$ cat src/rtl/tdm_pkg.sv
// Shared types and default sizing for the TDM lane demultiplexer.
package tdm_pkg;

  localparam int unsigned TDM_WIDTH = 8;
  localparam int unsigned TDM_LANES = 4;

  typedef enum logic [1:0] {
    IDLE,
    COLLECT,
    HOLD
  } tdm_state_e;

endpackage

$ cat src/rtl/demux_lane_decode.sv
// Turns a slot index plus enable into a one-hot lane write enable.
module demux_lane_decode
  import tdm_pkg::*;
#(
  parameter int unsigned LANES = TDM_LANES,
  parameter int unsigned SW    = $clog2(LANES) + 1
) (
  input  logic [SW-1:0]    slot_i,
  input  logic             en_i,
  output logic [LANES-1:0] we_o
);

  always_comb begin
    we_o = '0;
    for (int unsigned k = 0; k < LANES; k++) begin
      if (en_i && (slot_i == SW'(k))) we_o[k] = 1'b1;
    end
  end

endmodule

$ cat src/rtl/tdm_demux.sv
// Collects LANES time-multiplexed beats into one parallel frame and holds it
// until the consumer takes it; protocol errors pulse frame_err and are counted.
module tdm_demux
  import tdm_pkg::*;
#(
  parameter int unsigned WIDTH = TDM_WIDTH,
  parameter int unsigned LANES = TDM_LANES
) (
  input  logic                   clk,
  input  logic                   reset,
  input  logic [WIDTH-1:0]       in_data,
  input  logic                   in_valid,
  input  logic                   in_sof,
  output logic                   in_ready,
  output logic [LANES*WIDTH-1:0] out_data,
  output logic                   out_valid,
  input  logic                   out_ready,
  output logic                   frame_err,
  output logic [7:0]             err_cnt
);

  localparam int unsigned SW = $clog2(LANES) + 1;

  tdm_state_e                   state_q, state_d;
  logic       [SW-1:0]          slot_q, slot_d;
  logic       [LANES-1:0][WIDTH-1:0] lane_q;
  logic                         err_q, err_d;
  logic       [7:0]             err_cnt_q;

  logic                         accept;
  logic                         wr_en;
  logic       [SW-1:0]          wr_slot;
  logic       [LANES-1:0]       we;

  // All outputs come from registers only; nothing from in_* reaches out_*.
  assign in_ready  = (state_q != HOLD);
  assign accept    = in_valid && in_ready;
  assign out_valid = (state_q == HOLD);
  assign out_data  = lane_q;
  assign frame_err = err_q;
  assign err_cnt   = err_cnt_q;

  always_comb begin
    state_d = state_q;
    slot_d  = slot_q;
    err_d   = 1'b0;
    wr_en   = 1'b0;
    wr_slot = '0;
    unique case (state_q)
      IDLE: begin
        if (accept) begin
          if (in_sof) begin
            wr_en   = 1'b1;
            slot_d  = SW'(1);
            state_d = (LANES == 1) ? HOLD : COLLECT;
          end else begin
            err_d = 1'b1;
          end
        end
      end
      COLLECT: begin
        if (accept) begin
          wr_en = 1'b1;
          if (in_sof) begin
            // Restart: the partial frame is abandoned, this beat becomes lane 0.
            err_d  = 1'b1;
            slot_d = SW'(1);
          end else begin
            wr_slot = slot_q;
            slot_d  = slot_q + 1'b1;
            if (slot_q == SW'(LANES - 1)) begin
              state_d = HOLD;
              slot_d  = '0;
            end
          end
        end
      end
      HOLD: begin
        if (out_ready) begin
          state_d = IDLE;
          slot_d  = '0;
        end
      end
      default: state_d = IDLE;
    endcase
  end

  always_ff @(posedge clk) begin
    if (reset) begin
      state_q   <= IDLE;
      slot_q    <= '0;
      err_q     <= 1'b0;
      err_cnt_q <= '0;
    end else begin
      state_q <= state_d;
      slot_q  <= slot_d;
      err_q   <= err_d;
      if (err_d && (err_cnt_q != '1)) err_cnt_q <= err_cnt_q + 1'b1;
    end
  end

  always_ff @(posedge clk) begin
    if (reset) begin
      lane_q <= '0;
    end else begin
      for (int unsigned k = 0; k < LANES; k++) begin
        if (we[k]) lane_q[k] <= in_data;
      end
    end
  end

  demux_lane_decode #(
    .LANES (LANES),
    .SW    (SW)
  ) u_decode (
    .slot_i (wr_slot),
    .en_i   (wr_en),
    .we_o   (we)
  );

endmodule

$ cat config.mk
export PLATFORM = ihp-sg13g2
export DESIGN_NAME = tdm_demux
export DESIGN_NICKNAME = d
export VERILOG_FILES = /design/src/rtl/tdm_pkg.sv /design/src/rtl/demux_lane_decode.sv /design/src/rtl/tdm_demux.sv
export SDC_FILE = /design/constraint.sdc
export NUM_CORES = 1
export LEC_CHECK = 0
export BUFFER_PORTS_ARGS = -buffer_cell sg13g2_buf_2
export CORE_UTILIZATION = 35
export DETAILED_ROUTE_END_ITERATION = 7
export SLEW_MARGIN = 0
export SYNTH_ARGS = -nofsm -noshare
export SYNTH_HDL_FRONTEND = slang
export SYNTH_SLANG_ARGS = --single-unit
$ cat constraint.sdc
create_clock -name clk -period 1 [get_ports clk]
set_clock_uncertainty 0.2 [all_clocks]
set_input_delay 0.05 -clock clk [delete_from_list [all_inputs] [get_ports clk]]
set_output_delay 0.05 -clock clk [all_outputs]
set_load 0.02 [all_outputs]
$ cat ihp-sg13g2_excerpts/config.mk
# Some lines of ihp-sg13g2/config.mk
# A value set with ?= is a default, which the design's own settings replace.
export DONT_USE_CELLS += \
sg13g2_lgcp_1 \
sg13g2_sighold \
sg13g2_slgcp_1 \
sg13g2_dfrbp_2
export IO_PLACER_V ?= Metal2
export IO_PLACER_H ?= Metal3
export CORE_MARGIN ?= 17.5
export PLACE_DENSITY ?= 0.65
export MIN_ROUTING_LAYER    ?= Metal2
export MAX_ROUTING_LAYER    ?= Metal5
$ cat ihp-sg13g2_excerpts/tech.lef
# Some lines of ihp-sg13g2/lef/sg13g2_tech.lef
LAYER Metal2
  TYPE ROUTING ;
  DIRECTION VERTICAL ;
  PITCH 0.48 ;
  WIDTH 0.20 ;
END Metal2
LAYER Metal3
  TYPE ROUTING ;
  DIRECTION HORIZONTAL ;
  PITCH 0.42 ;
  WIDTH 0.20 ;
END Metal3
LAYER Metal4
  TYPE ROUTING ;
  DIRECTION VERTICAL ;
  PITCH 0.48 ;
  WIDTH 0.20 ;
END Metal4
LAYER Metal5
  TYPE ROUTING ;
  DIRECTION HORIZONTAL ;
  PITCH 0.42 ;
  WIDTH 0.20 ;
END Metal5
# Some lines of ihp-sg13g2/lef/sg13g2_stdcell.lef
SITE CoreSite
  CLASS CORE ;
  SIZE 0.48 BY 3.78 ;
END CoreSite
$ cat ihp-sg13g2_excerpts/setRC.tcl
# Some lines of ihp-sg13g2/setRC.tcl
# kohm/um and pF/um, for estimates until the routed wires are extracted.
set_layer_rc -layer Metal2 -resistance 2.53519E-03 -capacitance 1.69121E-04
set_layer_rc -layer Metal3 -resistance 1.54329E-03 -capacitance 1.82832E-04
set_layer_rc -layer Metal4 -resistance 6.31424E-04 -capacitance 1.66454E-04
set_layer_rc -layer Metal5 -resistance 6.84051E-04 -capacitance 8.57431E-05
set_wire_rc -signal -resistance 2.07259E-03 -capacitance 1.73072E-04
set_wire_rc -clock -resistance 2.48603E-03 -capacitance 1.44812E-04
$ cat ihp-sg13g2_excerpts/cells.lib
/* Parts of the Liberty data used for synthesis and timing (excerpt, values as in the source).
   Cells: for some kinds of gate, the type with the most instances after synthesis (run 1). It also
   covers part of the worst setup path after synthesis (run 1). Delay tables are given for some arcs
   of that path, cut to the rows and columns near its slews and loads. Of an arc's conditions, only
   those that set its delay on the path are kept. Other cells, attributes and tables are omitted. */
/* ihp-sg13g2/lib/sg13g2_stdcell_typ_1p20V_25C.lib */
library (sg13g2_stdcell_typ_1p20V_25C) {
  delay_model : table_lookup;
  capacitive_load_unit (1,pf);
  leakage_power_unit : "1pW";
  time_unit : "1ns";
  voltage_unit : "1V";
  nom_temperature : 25;
  nom_voltage : 1.2;
  operating_conditions (sg13g2_stdcell_typ_1p20V_25C) {
    process : 1;
    temperature : 25;
    voltage : 1.2;
  }
  lu_table_template (TIMING_DELAY_7x7ds1) {
    variable_1 : input_net_transition;
    variable_2 : total_output_net_capacitance;
  }
  cell (sg13g2_a21oi_1) {
    area : 9.072;
    cell_leakage_power : 114.477;
    pin (Y) {
      direction : "output";
      function : "!((A1*A2)+B1)";
      max_capacitance : 0.3;
      timing () {
        related_pin : "A2";
        timing_sense : negative_unate;
        timing_type : combinational;
        cell_rise (TIMING_DELAY_7x7ds1) {
          index_1 ("0.0186, 0.0966, 0.174");
          index_2 ("0.001, 0.0234, 0.039");
          values ( \
            "0.0549455, 0.186451, 0.276798", \
            "0.0831245, 0.219637, 0.310125", \
            "0.100136, 0.247476, 0.338835" \
          );
        }
      }
    }
    pin (A1) {
      direction : "input";
      capacitance : 0.00301392;
    }
    pin (A2) {
      direction : "input";
      capacitance : 0.00304949;
    }
    pin (B1) {
      direction : "input";
      capacitance : 0.00287829;
    }
  }
  cell (sg13g2_dfrbpq_1) {
    area : 48.9888;
    cell_leakage_power : 510.516;
    pin (Q) {
      direction : "output";
      function : "IQ";
      max_capacitance : 0.3;
      timing () {
        related_pin : "CLK";
        timing_sense : non_unate;
        timing_type : rising_edge;
        cell_rise (TIMING_DELAY_7x7ds1) {
          index_1 ("0.0186, 0.0966, 0.174");
          index_2 ("0.001, 0.0234");
          values ( \
            "0.156312, 0.221556", \
            "0.193883, 0.259702", \
            "0.219552, 0.28525" \
          );
        }
      }
    }
    pin (CLK) {
      direction : "input";
      capacitance : 0.00276968;
    }
    pin (D) {
      direction : "input";
      capacitance : 0.00141962;
    }
    pin (RESET_B) {
      direction : "input";
      capacitance : 0.00508666;
    }
    ff (IQ,IQN) {
      clear : "RESET_B'";
      clocked_on : "CLK";
      next_state : "D";
    }
  }
  cell (sg13g2_inv_2) {
    area : 7.2576;
    pin (Y) {
      direction : "output";
      function : "!(A)";
      max_capacitance : 0.6;
      timing () {
        related_pin : "A";
        timing_sense : negative_unate;
        timing_type : combinational;
        cell_fall (TIMING_DELAY_7x7ds1) {
          index_1 ("0.0966, 0.174");
          index_2 ("0.001, 0.0468");
          values ( \
            "0.0342181, 0.117249", \
            "0.0429622, 0.15119" \
          );
        }
      }
    }
    pin (A) {
      direction : "input";
      capacitance : 0.00567488;
    }
  }
  cell (sg13g2_mux2_1) {
    area : 18.144;
    pin (X) {
      direction : "output";
      function : "(!S*A0)+(S*A1)";
      max_capacitance : 0.3;
      timing () {
        related_pin : "S";
        timing_sense : negative_unate;
        timing_type : combinational;
        when : "(A0 * !A1)";
        cell_rise (TIMING_DELAY_7x7ds1) {
          index_1 ("0.0966, 0.174");
          index_2 ("0.001, 0.0234");
          values ( \
            "0.148863, 0.218209", \
            "0.169573, 0.238893" \
          );
        }
      }
    }
    pin (A0) {
      direction : "input";
      capacitance : 0.00278055;
    }
    pin (A1) {
      direction : "input";
      capacitance : 0.00288461;
    }
    pin (S) {
      direction : "input";
      capacitance : 0.00505031;
    }
  }
  cell (sg13g2_nand2_1) {
    area : 7.2576;
    cell_leakage_power : 81.2456;
    pin (Y) {
      direction : "output";
      function : "!(A*B)";
      max_capacitance : 0.3;
    }
    pin (A) {
      direction : "input";
      capacitance : 0.00288593;
    }
    pin (B) {
      direction : "input";
      capacitance : 0.00297812;
    }
  }
  cell (sg13g2_nand2_2) {
    area : 10.8864;
    pin (Y) {
      direction : "output";
      function : "!(A*B)";
      max_capacitance : 0.6;
      timing () {
        related_pin : "B";
        timing_sense : negative_unate;
        timing_type : combinational;
        cell_fall (TIMING_DELAY_7x7ds1) {
          index_1 ("0.0186, 0.0966, 0.174");
          index_2 ("0.001, 0.0468");
          values ( \
            "0.0335398, 0.133185", \
            "0.0573555, 0.170153", \
            "0.0707263, 0.201703" \
          );
        }
      }
    }
    pin (A) {
      direction : "input";
      capacitance : 0.00559162;
    }
    pin (B) {
      direction : "input";
      capacitance : 0.00571313;
    }
  }
  cell (sg13g2_nor2b_2) {
    area : 12.7008;
    pin (Y) {
      direction : "output";
      function : "!(A+!B_N)";
      max_capacitance : 0.6;
      timing () {
        related_pin : "B_N";
        timing_sense : positive_unate;
        timing_type : combinational;
        cell_rise (TIMING_DELAY_7x7ds1) {
          index_1 ("0.0186, 0.0966");
          index_2 ("0.001, 0.0468");
          values ( \
            "0.0785573, 0.213982", \
            "0.116584, 0.252127" \
          );
        }
      }
    }
    pin (A) {
      direction : "input";
      capacitance : 0.00567165;
    }
    pin (B_N) {
      direction : "input";
      capacitance : 0.00268047;
    }
  }
}
== Cells and area after synthesis (run 1), for the excerpt's cell types ==
Cells by type
  dfrbpq_1: number 46, total area 2253.5 µm²
  nand2_1: number 36, total area 261.3 µm²
  a21oi_1: number 26, total area 235.9 µm²
  mux2_1: number 17, total area 308.4 µm²
  nor2b_2: number 1, total area 12.7 µm²
  nand2_2: number 1, total area 10.9 µm²
  inv_2: number 1, total area 7.3 µm²
  other types (26): number 93, total area 945.2 µm²
  all cells: number 221, total area 4035.2 µm²

== Slew, load and delay along the worst setup path after synthesis (run 1) ==
No wires, ideal clock.
Launch
  path type: reg-to-reg
  launch clock arrival: 0.0000 ns
Arc by arc
  dfrbpq_1: timing arc CLK to Q, transitions rise to rise, input slew 0.0000 ns, fanout 7, load capacitance 0.0200 pF, cell delay 0.2025 ns
  nor2b_2: timing arc B_N to Y, transitions rise to rise, input slew 0.0899 ns, fanout 5, load capacitance 0.0347 pF, cell delay 0.2130 ns
  inv_2: timing arc A to Y, transitions rise to fall, input slew 0.1635 ns, fanout 2, load capacitance 0.0230 pF, cell delay 0.0921 ns
  a21oi_1: timing arc A2 to Y, transitions fall to rise, input slew 0.0662 ns, fanout 1, load capacitance 0.0060 pF, cell delay 0.1019 ns
  nand2_2: timing arc B to Y, transitions rise to fall, input slew 0.0797 ns, fanout 8, load capacitance 0.0400 pF, cell delay 0.1459 ns
  mux2_1: timing arc S to X, transitions fall to rise, input slew 0.1319 ns, fanout 1, load capacitance 0.0014 pF, cell delay 0.1596 ns
End of the path
  arrival time: 0.9149 ns
  data required time: 0.6819 ns
  setup slack: -0.2331 ns

==> results.md, run 1 <==
* Outcome: complete, but fails checks
* Failing checks: setup timing
* Die W at 142 um
* Share of total power in combinational logic at 8.2%
* CP startpoint: state_q[1]$_SDFFE_PP0P_
* WS Path Type: reg -> reg
* Psw at 0.591 mW
* Layout cell share with drive strength beyond 1 at 35.4%
* Starting DRT DRC Count at 120
* Nets@finish at 418
* CTS root buffer: buf_4
* Vias per std cell at 4.88
* GR Util All Layers at 6.23%
* H-tree lvl count at 3
* Clock buffer count from CTS at 9
* Area of the multi-input gates at 0.00184 mm^2
* Hold depth at 4
* Die ar. at 0.0203 mm^2
* Final Max Tran Viols at 0
* Crit Path Max Fanout at 8
* MaxCap Viol Count at 0
* RR Startpoint: state_q[1]$_SDFFE_PP0P_
* CTS Buffer Depth at 2
* Flop pwr share at 69.3%
* CP cell instances: nand2b_2 -> buf_8 -> or4_1 -> buf_8 -> nand2_1 -> a21oi_1
* Final Hold Fails at 0
* Final std cells w/o fill at 410
* Crit path capture type: flip-flop
* RSZ-0062 raised after global routing: true
* FMAX at 854 MHz
* Fin worst setup slack at -170 ps
* IO buf count at 55
* Slowest-stage cell, CP: or4_1
* WP depth at 6
* DP HPWL at 6.41 mm
* Post-synthesis cell count at 221
* Maximum vdd drop at 11.0 mV
* Hold Crit Start: reset
* Mapped Area at 0.00404 mm^2
* Initial DRT Pass Iterations at 4
* Hold slack at 16.9 ps
* Relative slew slack at 92.1%
* DRT Wirelength at 8.98 mm
* Crit path buffers/inverters at 2
* Vias in the first global route at 2144
* Tap cells at 0
* Area Growth Syn to Fin at 52.2%
* # rows at 28
* I/O Pins at 56
* Synthesis-stage register bit count at 46
* Slew @ Worst Pin at 198 ps
* Filler instances at 650
* Remaining DRCs at 0
* Final ANT Viol Nets at 0
* Slowest stage delay, CP at 230 ps
* Worst path most repeated cell: buf_8
* Final worst-path cycle share at 117%
* Setup crit start kind: flip-flop
* Die Y at 142 um
* Antenna cells at 0
* Reg2reg setup slack at -170 ps
* Cell count of the worst reg-to-reg path at 6
* Initial antenna violation count at 0
* Synth cell types at 33
* Setup violators final at 46
* Net Sw Frac at 16.2%
* Leakage at 360 nW
* Crit path DAT at 1080 ps
* Register area share after synthesis at 55.8%
* Commonest non-fill, non-tap cell in the layout: buf_2
* Routability-driven placement congestion ratio at 0.475
* Global-route wire length before repair at 14.0 mm
* TritonCTS clock tree: done
* Clock Sink Count at 46
* Max-fanout violation count at 0
* DP Cell Count at 362
* Clock share of power at 22.4%
* Via count at 2000
* WP data required at 910 ps
* Grt ovf at 0
* Syn_area_per_cell at 18.3 um^2
* PD cells at 596 mW/mm^2
* Most frequent cells in the layout: buf_2, buf_1, tiehi, dfrbpq_1, nor2b_1
* Wire per inst at 21.9 um
* Worst Hold Class: in -> reg
* Minimum clock period at 1170 ps
* Clock latency on the worst-skew pair at 230 ps
* CP delay by family, top: simple AND/OR/NAND/NOR gates
* Internal power at 3.07 mW
* Synth Warn # at 1
* Pin count of the biggest net entering global routing at 9
* Register Area at 0.00227 mm^2
* Core area at 0.0113 mm^2
* Reg clk slew, reported paths at 50 ps
* Initial Utilization at 35.6%
==> logic make-up (layout without fill, tap and decap cells) <==
| logic type | Yosys count | after routing | share of synthesized area, % |
|---|---|---|---|
| mux | 17 | 17 | 7.64 |
| compound gates | 30 | 30 | 6.83 |
| simple gates | 109 | 109 | 25.4 |
| xor+xnor | 2 | 2 | 0.719 |
| buf+inv | 16 | 160 | 3.37 |
| flops | 46 | 46 | 55.8 |
| other cells | 1 | 46 | 0.180 |
==> per-layer routing <==
layer / track usage [%] / wire (um) / vias up / share of wire [%]
Metal1: - / - / 1126 / -
Metal2: 16.1 / 5240 / 858 / 58
Metal3: 9.58 / 3680 / 16 / 41
Metal4: 0 / 63 / 0 / 0.70
Metal5: 0 / 0 / - / 0
==> worst register-to-register path, stage by stage (launching register included) <==
cell,delay [ps]
dfrbpq_2,200
nand2b_2,130
buf_8,100
or4_1,230
buf_8,100
nand2_1,40
a21oi_1,50
==> state kept, by name, indices dropped and copies added (netlist names) <==
signal,count
frame_err,1
state_q,2
out_data,32
err_cnt,8
slot_q,3
==> through the flow <==
stage / area, um^2 / TNS (ps) / util, % / total power, mW / setup slack [ps]
after detailed placement: 5270 / -5210 / 46.5 / 2.80 / -177
after global placement: 5270 / -4170 / 46.5 / 2.80 / -140
after CTS: 5960 / -5240 / 52.6 / 3.67 / -154
after floorplan: 4430 / -3540 / - / 2.71 / -164
final: 6140 / -5830 / 54.2 / 3.66 / -170
after global routing: 6140 / -8130 / 54.2 / 3.79 / -211
==> power groups by stage <==
| stage | logic [mW] | registers [mW] | clock network [mW] |
|---|---|---|---|
| 3_5_place_dp | 0.230 | 2.57 | 0 |
| 4_1_cts | 0.284 | 2.54 | 0.850 |
| 3_3_place_gp | 0.227 | 2.57 | 0 |
| 5_1_grt | 0.330 | 2.54 | 0.926 |
| 2_1_floorplan | 0.118 | 2.59 | 0 |
| 6_report | 0.302 | 2.54 | 0.821 |
==> cell usage after synthesis <==
library cell	count	share of area, %
mux2_1	17	7.6
nand2_2	1	0.27
or2_1	2	0.45
nand3_1	2	0.45
and2_1	2	0.45
nor4_1	1	0.27
nor2b_2	1	0.31
nor2b_1	26	5.8
or4_1	3	1.1
a22oi_1	2	0.54
buf_4	1	0.36
buf_2	2	0.45
nor4_2	2	1.1
a21oi_1	26	5.8
nand2b_2	1	0.36
nand2_1	36	6.5
xor2_1	1	0.36
or3_1	1	0.31
buf_8	1	0.58
nor3_1	11	2.5
nor2_1	4	0.72
buf_1	7	1.3
dfrbpq_1	46	56
xnor2_1	1	0.36
nand2b_1	3	0.67
o21ai_1	2	0.45
inv_2	1	0.18
and4_1	3	1.1
inv_1	4	0.54
nor3_2	2	0.81
and3_1	3	0.94
tiehi	1	0.18
nand4_1	5	1.3
==> area by class of cell <==
type / instances / share of cell area (%)
Multi-Input combinational cell: 158 / 30.0
Clock buffer: 14 / 2.72
Inverter: 5 / 0.473
Clock inverter: 2 / 0.177
Sequential cell: 46 / 37.0
Tie cell: 46 / 5.43
Timing Repair Buffer: 139 / 24.2
==> final timing paths <==
kind / endpoint
worst max-delay path: out_data[30]$_SDFFE_PP0P_
worst min-delay path: out_data[12]$_SDFFE_PP0P_
worst max register to register: out_data[30]$_SDFFE_PP0P_
worst min register to register: out_data[18]$_SDFFE_PP0P_
==> what timing repair did <==
action | in CTS | in global routing
hold buffers | 19 | 0
resized for setup | 25 | 26
setup endpoints to repair | 46 | 48
endpoints found under the hold margin | 38 | 0
pin swaps | 22 | 14
gates cloned | 0 | 0
setup buffers | 8 | 5
Note: power is estimated with default switching activity, not from simulation.
==> run 2: changes to the inputs <==
Settings changed: CORE_UTILIZATION 35 to 49, PLACE_DENSITY from default to 0.78.
==> run 2 against run 1 <==
  * The flow finishes with violations (hold timing, setup timing)
  * Critical path depth did not move
  * Worst hold slack got worse by 99 ps
  * Total power rose by 0.27%
  * Die area fell by 22%
  * Non-clock buffer count fell by 5
  * Register-to-register slack got worse by 50 ps
  * Combinational power rose by 3%
  * Critical path type unchanged
  * Largest power group unchanged
==> results.md, run 2 (synthesis gave the netlist of run 1 again) <==
* Outcome: complete, but fails checks
* Failing checks: hold timing, setup timing
* Remaining DRCs at 0 (unchanged)
* Internal power at 3.07 mW (+0.11%)
* Area Growth Syn to Fin at 53.7%
* Leakage at 155 nW (-57%)
* Die Y at 126 um (-12%)
* Die W at 126 um (-12%)
* Psw at 0.598 mW (+1.1%)
* Area after DPL at 0.00528 mm^2 (+0.14%)
* Share of total power in combinational logic at 8.5% (+0.3 points)
* PD cells at 592 mW/mm^2 (-0.67%)
* Routability-driven placement congestion ratio at 0.487 (+2.5%)
* Crit path DAT at 1120 ps (+40 ps)
* Hold slack at -81.7 ps (-98.6 ps)
* Nets@finish at 413 (-1.2%)
* Clock Sink Count at 46 (unchanged)
* Most frequent cells in the layout: buf_2, tiehi, buf_1, dfrbpq_1, nor2b_1
* Layout Utilization at 79.0% (+25 points)
* Initial DRT Pass Iterations at 4 (unchanged)
* Via count at 2132 (+6.6%)
* DRT Wirelength at 9.68 mm (+7.7%)
* Fin worst setup slack at -220 ps (-49.8 ps)
* Setup violators final at 46 (unchanged)
* Antenna cells at 0 (unchanged)
* Max reg flops at 32 (unchanged)
* Total power at 3.67 mW (+0.27%)
* Setup tns final at -7660 ps (-1830 ps)
* CP cell instances: nand2b_2 -> buf_8 -> nor3_2 -> buf_2 -> and4_1 -> nor3_2
* I/O Pins at 56 (unchanged)
* H-tree lvl count at 3 (unchanged)
* Maximum vdd drop at 3.99 mV (-64%)
* Initial antenna violation count at 0 (unchanged)
* Clock share of power at 22.3% (about the same)
* Starting DRT DRC Count at 108 (-10%)
* Pin count of the biggest net entering global routing at 9 (unchanged)
* Initial Utilization at 51.4% (+16 points)
* Vias per std cell at 5.26 (+7.9%)
* Commonest non-fill, non-tap cell in the layout: buf_2
* Crit Path Max Fanout at 6 (-2)
* WS Path Type: reg -> reg
* Final worst-path cycle share at 122% (+5.0 points)
* Worst Hold Class: in -> reg
* Clock latency on the worst-skew pair at 230 ps (about the same)
* Relative slew slack at 91.6% (-0.51 points)
* Final ANT Viol Nets at 0 (unchanged)
* DP HPWL at 6.58 mm (+2.6%)
* Design area at 0.00620 mm^2 (+0.95%)
* Layout cell share with drive strength beyond 1 at 39.8% (+4.4 points)
* GR Util All Layers at 8.39% (+2.2 points)
* Wire per inst at 23.9 um (+9.1%)
* Reg clk slew, reported paths at 50 ps (about the same)
* Tap cells at 0 (unchanged)
* Grt ovf at 0 (unchanged)
* Net Sw Frac at 16.3% (+0.14 points)
* TritonCTS clock tree: done
* Setup crit start kind: flip-flop
* CP delay by family, top: simple AND/OR/NAND/NOR gates
* Final Hold Fails at 2 (+2)
* Max-fanout violation count at 0 (unchanged)
* CTS Buffer Depth at 2 (unchanged)
* Vias in the first global route at 2192 (+2.2%)
* Filler instances at 305 (-53%)
* RSZ-0062 raised after global routing: true
* Minimum clock period at 1220 ps (+49.8 ps)
* WP data required at 900 ps (about the same)
* Core area at 0.00785 mm^2 (-31%)
* Crit path buffers/inverters at 2 (unchanged)
* Flop pwr share at 69.2% (about the same)
* Slowest stage delay, CP at 200 ps (-30 ps)
* CTS root buffer: buf_4
* FMAX at 820 MHz (-4.1%)
* MaxCap Viol Count at 0 (unchanged)
* Slowest-stage cell, CP: dfrbpq_2
* Die ar. at 0.0158 mm^2 (-22%)
* # rows at 23 (-18%)
* Clock buffer count from CTS at 9 (unchanged)
* Global-route wire length before repair at 14.4 mm (+2.8%)
* Worst path most repeated cell: nor3_2
* IO buf count at 55 (unchanged)
* Slew @ Worst Pin at 211 ps (+12.7 ps)
* Final Max Tran Viols at 0 (unchanged)
* Crit path capture type: flip-flop
run 2: power groups by stage:
stage          Combinational, mW  Clock [mW]  Sequential, mW
2_1_floorplan              0.118           0            2.59
3_3_place_gp               0.228           0            2.57
3_5_place_dp               0.233           0            2.57
4_1_cts                    0.291       0.842            2.54
5_1_grt                    0.339       0.902            2.54
6_report                   0.312       0.819            2.54
run 2: worst register-to-register path, stage delays in order (launching register included):
cell,delay [ps]
dfrbpq_2,200
nand2b_2,140
buf_8,100
nor3_2,130
buf_2,140
and4_1,150
nor3_2,40
run 2: path summary, 6_finish.rpt:
kind	to	slack [ps]	depth (start not counted)	start
hold / removal	frame_err$_SDFF_PP0_	-80	4	in_valid
setup / recovery	err_cnt[6]$_SDFFE_PP0P_	-220	6	state_q[1]$_SDFFE_PP0P_
setup reg to reg	err_cnt[6]$_SDFFE_PP0P_	-220	6	state_q[1]$_SDFFE_PP0P_
hold reg to reg	out_data[22]$_SDFFE_PP0P_	100	2	out_data[22]$_SDFFE_PP0P_
run 2: through the flow:
stage / setup slack, ps / std cells
6_report: -220 / 405
5_1_grt: -258 / 405
4_1_cts: -165 / 398
2_1_floorplan: -164 / 266
3_5_place_dp: -159 / 362
3_3_place_gp: -119 / 362
run 2: what timing repair did:
action                     in CTS  in global routing
cloned                          0                  0
resized for setup              49                 26
hold endpoints to repair       38                  6
hold buffers                   11                  1
setup endpoints to repair      46                 48
setup buffers                   9                  7
pin swaps                      29                 18
run 2: per-layer routing:
layer	up-vias	wire length [um]	global-route usage [%]
Metal1	1110	-	-
Metal3	60	3710	11.6
Metal2	962	5560	23.5
Metal5	-	0	0
Metal4	0	404	0
run 2: layout make-up:
class / count / area, um^2 / area share (%)
multi-input combinational: 158 / 1860 / 30.0
inverter: 5 / 36.3 / 0.585
clock inverter: 2 / 10.9 / 0.176
sequential: 46 / 2270 / 36.7
clock buffer: 14 / 167 / 2.69
tie: 46 / 334 / 5.38
timing repair buffer: 134 / 1520 / 24.5
==> run 3: changes to the inputs <==
Settings changed: BUFFER_PORTS_ARGS -buffer_cell sg13g2_buf_2 to default, CORE_UTILIZATION 49 to 55, DONT_BUFFER_PORTS from default to 1, PLACE_DENSITY 0.78 to 0.77, SYNTH_HIERARCHICAL from default to 1.
==> run 3 against run 2 <==
  * The run still ends with hold timing, setup timing unresolved
  * Final cell count fell by 17%
  * Clock-buffer cell count did not move
  * Critical path depth grew 1
  * Maximum frequency down 5.8%
  * Sequential power is essentially flat
  * Cell area shrank 18%
  * Via count fell by 14%
  * Non-clock buffer count shrank 84
  * Total power is 3.5% lower
  * Worst hold slack got worse by 250 ps
  * Critical path type unchanged
  * Highest routed layer unchanged
==> results.md, run 3 <==
* Reg2reg end: out_data[29]$_SDFFE_PP0P_
* Crit path buffers/inverters at 1 (-1)
* I/O Pins at 56 (unchanged)
* Tap cells at 0 (unchanged)
* Maximum vdd drop at 7.27 mV (+82%)
* Remaining DRCs at 0 (unchanged)
* Final std cells w/o fill at 337 (-17%)
* RSZ-0062 raised after global routing: true
* Initial DRT Pass Iterations at 4 (unchanged)
* Final Hold Fails at 46 (+44)
* Vias per std cell at 5.44 (+3.4%)
* Pin count of the biggest net entering global routing at 48 (+39)
* DP Worst Slack at -281 ps (-121 ps)
* Initial Utilization at 56.5% (+5.1 points)
* Worst Hold Class: in -> reg
* Most frequent cells in the layout: tiehi, dfrbpq_1, nand2b_1, buf_1, a21oi_1
* RR Startpoint: state_q[1]$_SDFFE_PP0P_
* WS Path Type: reg -> reg
* Synth Warn # at 4 (+3)
* Clock latency on the worst-skew pair at 230 ps (about the same)
* Initial antenna violation count at 0 (unchanged)
* Setup tns final at -10790 ps (-3130 ps)
* Post-synth top area share at 56.8% (+0.92 points)
* Die Y at 120 um (-4.6%)
* Final worst-path cycle share at 129% (+7.5 points)
* CP cell instances: nand2b_2 -> nor3_1 -> nand2b_2 -> nor3_2 -> buf_8 -> nand2b_1 -> a21oi_1
* Clock buffer count from CTS at 9 (unchanged)
* Die W at 120 um (-4.6%)
* Core area at 0.00703 mm^2 (-10%)
* DP HPWL at 5.75 mm (-13%)
* Nets@finish at 345 (-16%)
* Hold Crit Start: reset
* Hold depth at 1 (-3)
* # rows at 22 (-4.3%)
* Via count at 1834 (-14%)
* Vias in the first global route at 1824 (-17%)
* WP data required at 920 ps (+20 ps)
* Slowest-stage cell, CP: dfrbpq_2
* Crit path capture type: flip-flop
* Final Max Tran Viols at 0 (unchanged)
* Yosys top cell by area: dfrbpq_1
* Filler instances at 336 (+10%)
* Count leader, synth: dfrbpq_1
* Routability-driven placement congestion ratio at 0.492 (+1.0%)
* DP Cell Count at 312 (-14%)
* Relative slew slack at 92.9% (+1.3 points)
* Crit Path Max Fanout at 8 (+2)
* Top post-synthesis cells by count: dfrbpq_1, a21oi_1, nand2_1
* Area Growth Syn to Fin at 27.7%
* DRT Wirelength at 7.82 mm (-19%)
* Fin worst setup slack at -295 ps (-74.8 ps)
* Crit path DAT at 1210 ps (+90 ps)
* Register area share after synthesis at 56.8% (+0.92 points)
* Design area at 0.00507 mm^2 (-18%)
* Area after DPL at 0.00461 mm^2 (-13%)
* CTS root buffer: buf_4
* Slowest stage delay, CP at 200 ps (about the same)
* Failing checks: hold timing, setup timing
* MaxCap Viol Count at 0 (unchanged)
* Synthesis-stage register bit count at 46 (unchanged)
* Max reg flops at 32 (unchanged)
* Leakage at 144 nW (-6.9%)
* Worst path most repeated cell: nand2b_2
* Reg clk slew, reported paths at 50 ps (about the same)
* Wire per inst at 23.2 um (-2.9%)
* Grt ovf at 0 (unchanged)
* Setup crit start kind: flip-flop
* CTS Buffer Depth at 2 (unchanged)
* Max-fanout violation count at 0 (unchanged)
* Layout cell share with drive strength beyond 1 at 24.0% (-16 points)
* Die ar. at 0.0144 mm^2 (-9.0%)
* Post-synthesis cell count at 236 (+6.8%)
* Dominant cells by area after synthesis: dfrbpq_1, a21oi_1, nand2b_1, nand2_1, nor3_1
* Setup violators final at 48 (+4.3%)
* PD cells at 698 mW/mm^2 (+18%)
* Ys flop type: dfrbpq_1
* H-tree lvl count at 3 (unchanged)
* Worst Hold End: out_data[5]$_SDFFE_PP0P_
* Commonest non-fill, non-tap cell in the layout: tiehi
* FMAX at 772 MHz (-5.8%)
* Antenna cells at 0 (unchanged)
* Final ANT Viol Nets at 0 (unchanged)
* Syn_area_per_cell at 16.8 um^2 (-7.9%)
* Mapped Area at 0.00397 mm^2 (-1.6%)
* Minimum clock period at 1290 ps (+74.8 ps)
* TritonCTS clock tree: done
* Outcome: complete, but fails checks
* IO buf count at 0 (-100%)
* Slew @ Worst Pin at 178 ps (-33.2 ps)
* CP delay by family, top: simple AND/OR/NAND/NOR gates
* Global-route wire length before repair at 11.9 mm (-17%)
* Hold slack at -332 ps (-250 ps)
* Reg2reg setup slack at -290 ps (-70 ps)
* GR Util All Layers at 7.57% (-0.82 points)
* Cell count of the worst reg-to-reg path at 7 (+1)
* Starting DRT DRC Count at 83 (-23%)
* Clock Sink Count at 46 (unchanged)
* Synth cell types at 27 (-18%)
[run 3: changes by cell type in the layout (fill, tap and decap cells not counted), moves of 12 or more]
| cell | before | now |
|---|---|---|
| nor2b_1 | 25 | 4 |
| dlygate4sd3_1 | 12 | 0 |
| nand2b_1 | 3 | 34 |
| buf_2 | 64 | 15 |
| a21oi_1 | 11 | 33 |
| mux2_1 | 17 | 1 |
[run 3: how the worst max path moves through the flow]
stage | start | end | slack [ps] | depth (start not counted)
after CTS | state_q[0]$_SDFFE_PP0P_ | out_data[8]$_SDFFE_PP0P_ | -300 | 7
after global routing | state_q[0]$_SDFFE_PP0P_ | out_data[11]$_SDFFE_PP0P_ | -370 | 7
after global placement | state_q[0]$_SDFFE_PP0P_ | out_data[8]$_SDFFE_PP0P_ | -240 | 7
after floorplan | state_q[1]$_SDFFE_PP0P_ | out_data[31]$_SDFFE_PP0P_ | -360 | 8
final | state_q[1]$_SDFFE_PP0P_ | out_data[29]$_SDFFE_PP0P_ | -290 | 7
after detailed placement | state_q[0]$_SDFFE_PP0P_ | out_data[29]$_SDFFE_PP0P_ | -280 | 7
[run 3: routing by layer]
| metal | track usage [%] | part of all wire, % | wire, um | vias to the layer above |
|---|---|---|---|---|
| Metal1 | - | - | - | 977 |
| Metal5 | 0 | 0 | 0 | - |
| Metal4 | 0 | 1.6 | 124 | 0 |
| Metal3 | 10.6 | 40 | 3120 | 31 |
| Metal2 | 20.9 | 58 | 4570 | 826 |
[run 3: stage by stage]
step                      util (%)  power, mW
after floorplan                  -       2.72
final                         72.2       3.54
after detailed placement      65.6       2.74
after global placement        65.6       2.74
after global routing          72.2       3.64
after CTS                     69.8       3.54
[run 3: report_power, final]
group / internal, mW / switching [mW]
Combinational: 0.0758 / 0.104
Sequential: 2.53 / 0.0271
Clock: 0.393 / 0.413
Total: 3.00 / 0.544
[run 3: cell families after synthesis]
| kind of cell | Yosys count | share of synthesized area (%) |
|---|---|---|
| xor+xnor | 1 | 0.366 |
| buf+inv | 18 | 3.88 |
| compound gates | 46 | 10.7 |
| flops | 46 | 56.8 |
| mux | 1 | 0.457 |
| other cells | 1 | 0.183 |
| simple gates | 123 | 27.6 |
[run 3: area by class of cell]
class | instances | area [um^2] | area share, %
tie cells | 46 | 334 | 6.58
repair buffers | 50 | 488 | 9.62
multi-input cells | 171 | 1760 | 34.7
inverters | 8 | 49.0 | 0.966
clock buffers | 14 | 167 | 3.29
flip-flops and latches | 46 | 2260 | 44.7
clock inverters | 2 | 10.9 | 0.215
[run 3: timing repair]
| item | CTS | global route |
|---|---|---|
| setup buffers | 8 | 5 |
| setup endpoints to repair | 47 | 48 |
| hold endpoints to repair | 46 | 46 |
| pin swaps | 15 | 19 |
| resized for setup | 16 | 25 |
[run 3: worst register-to-register path, delay by kind of cell, from the launching register on]
family,cells,stage delay (ps)
buffers and inverters,1,140
AOI/OAI and AO/OA,1,60
DFF,1,200
and+or+nand+nor,5,570
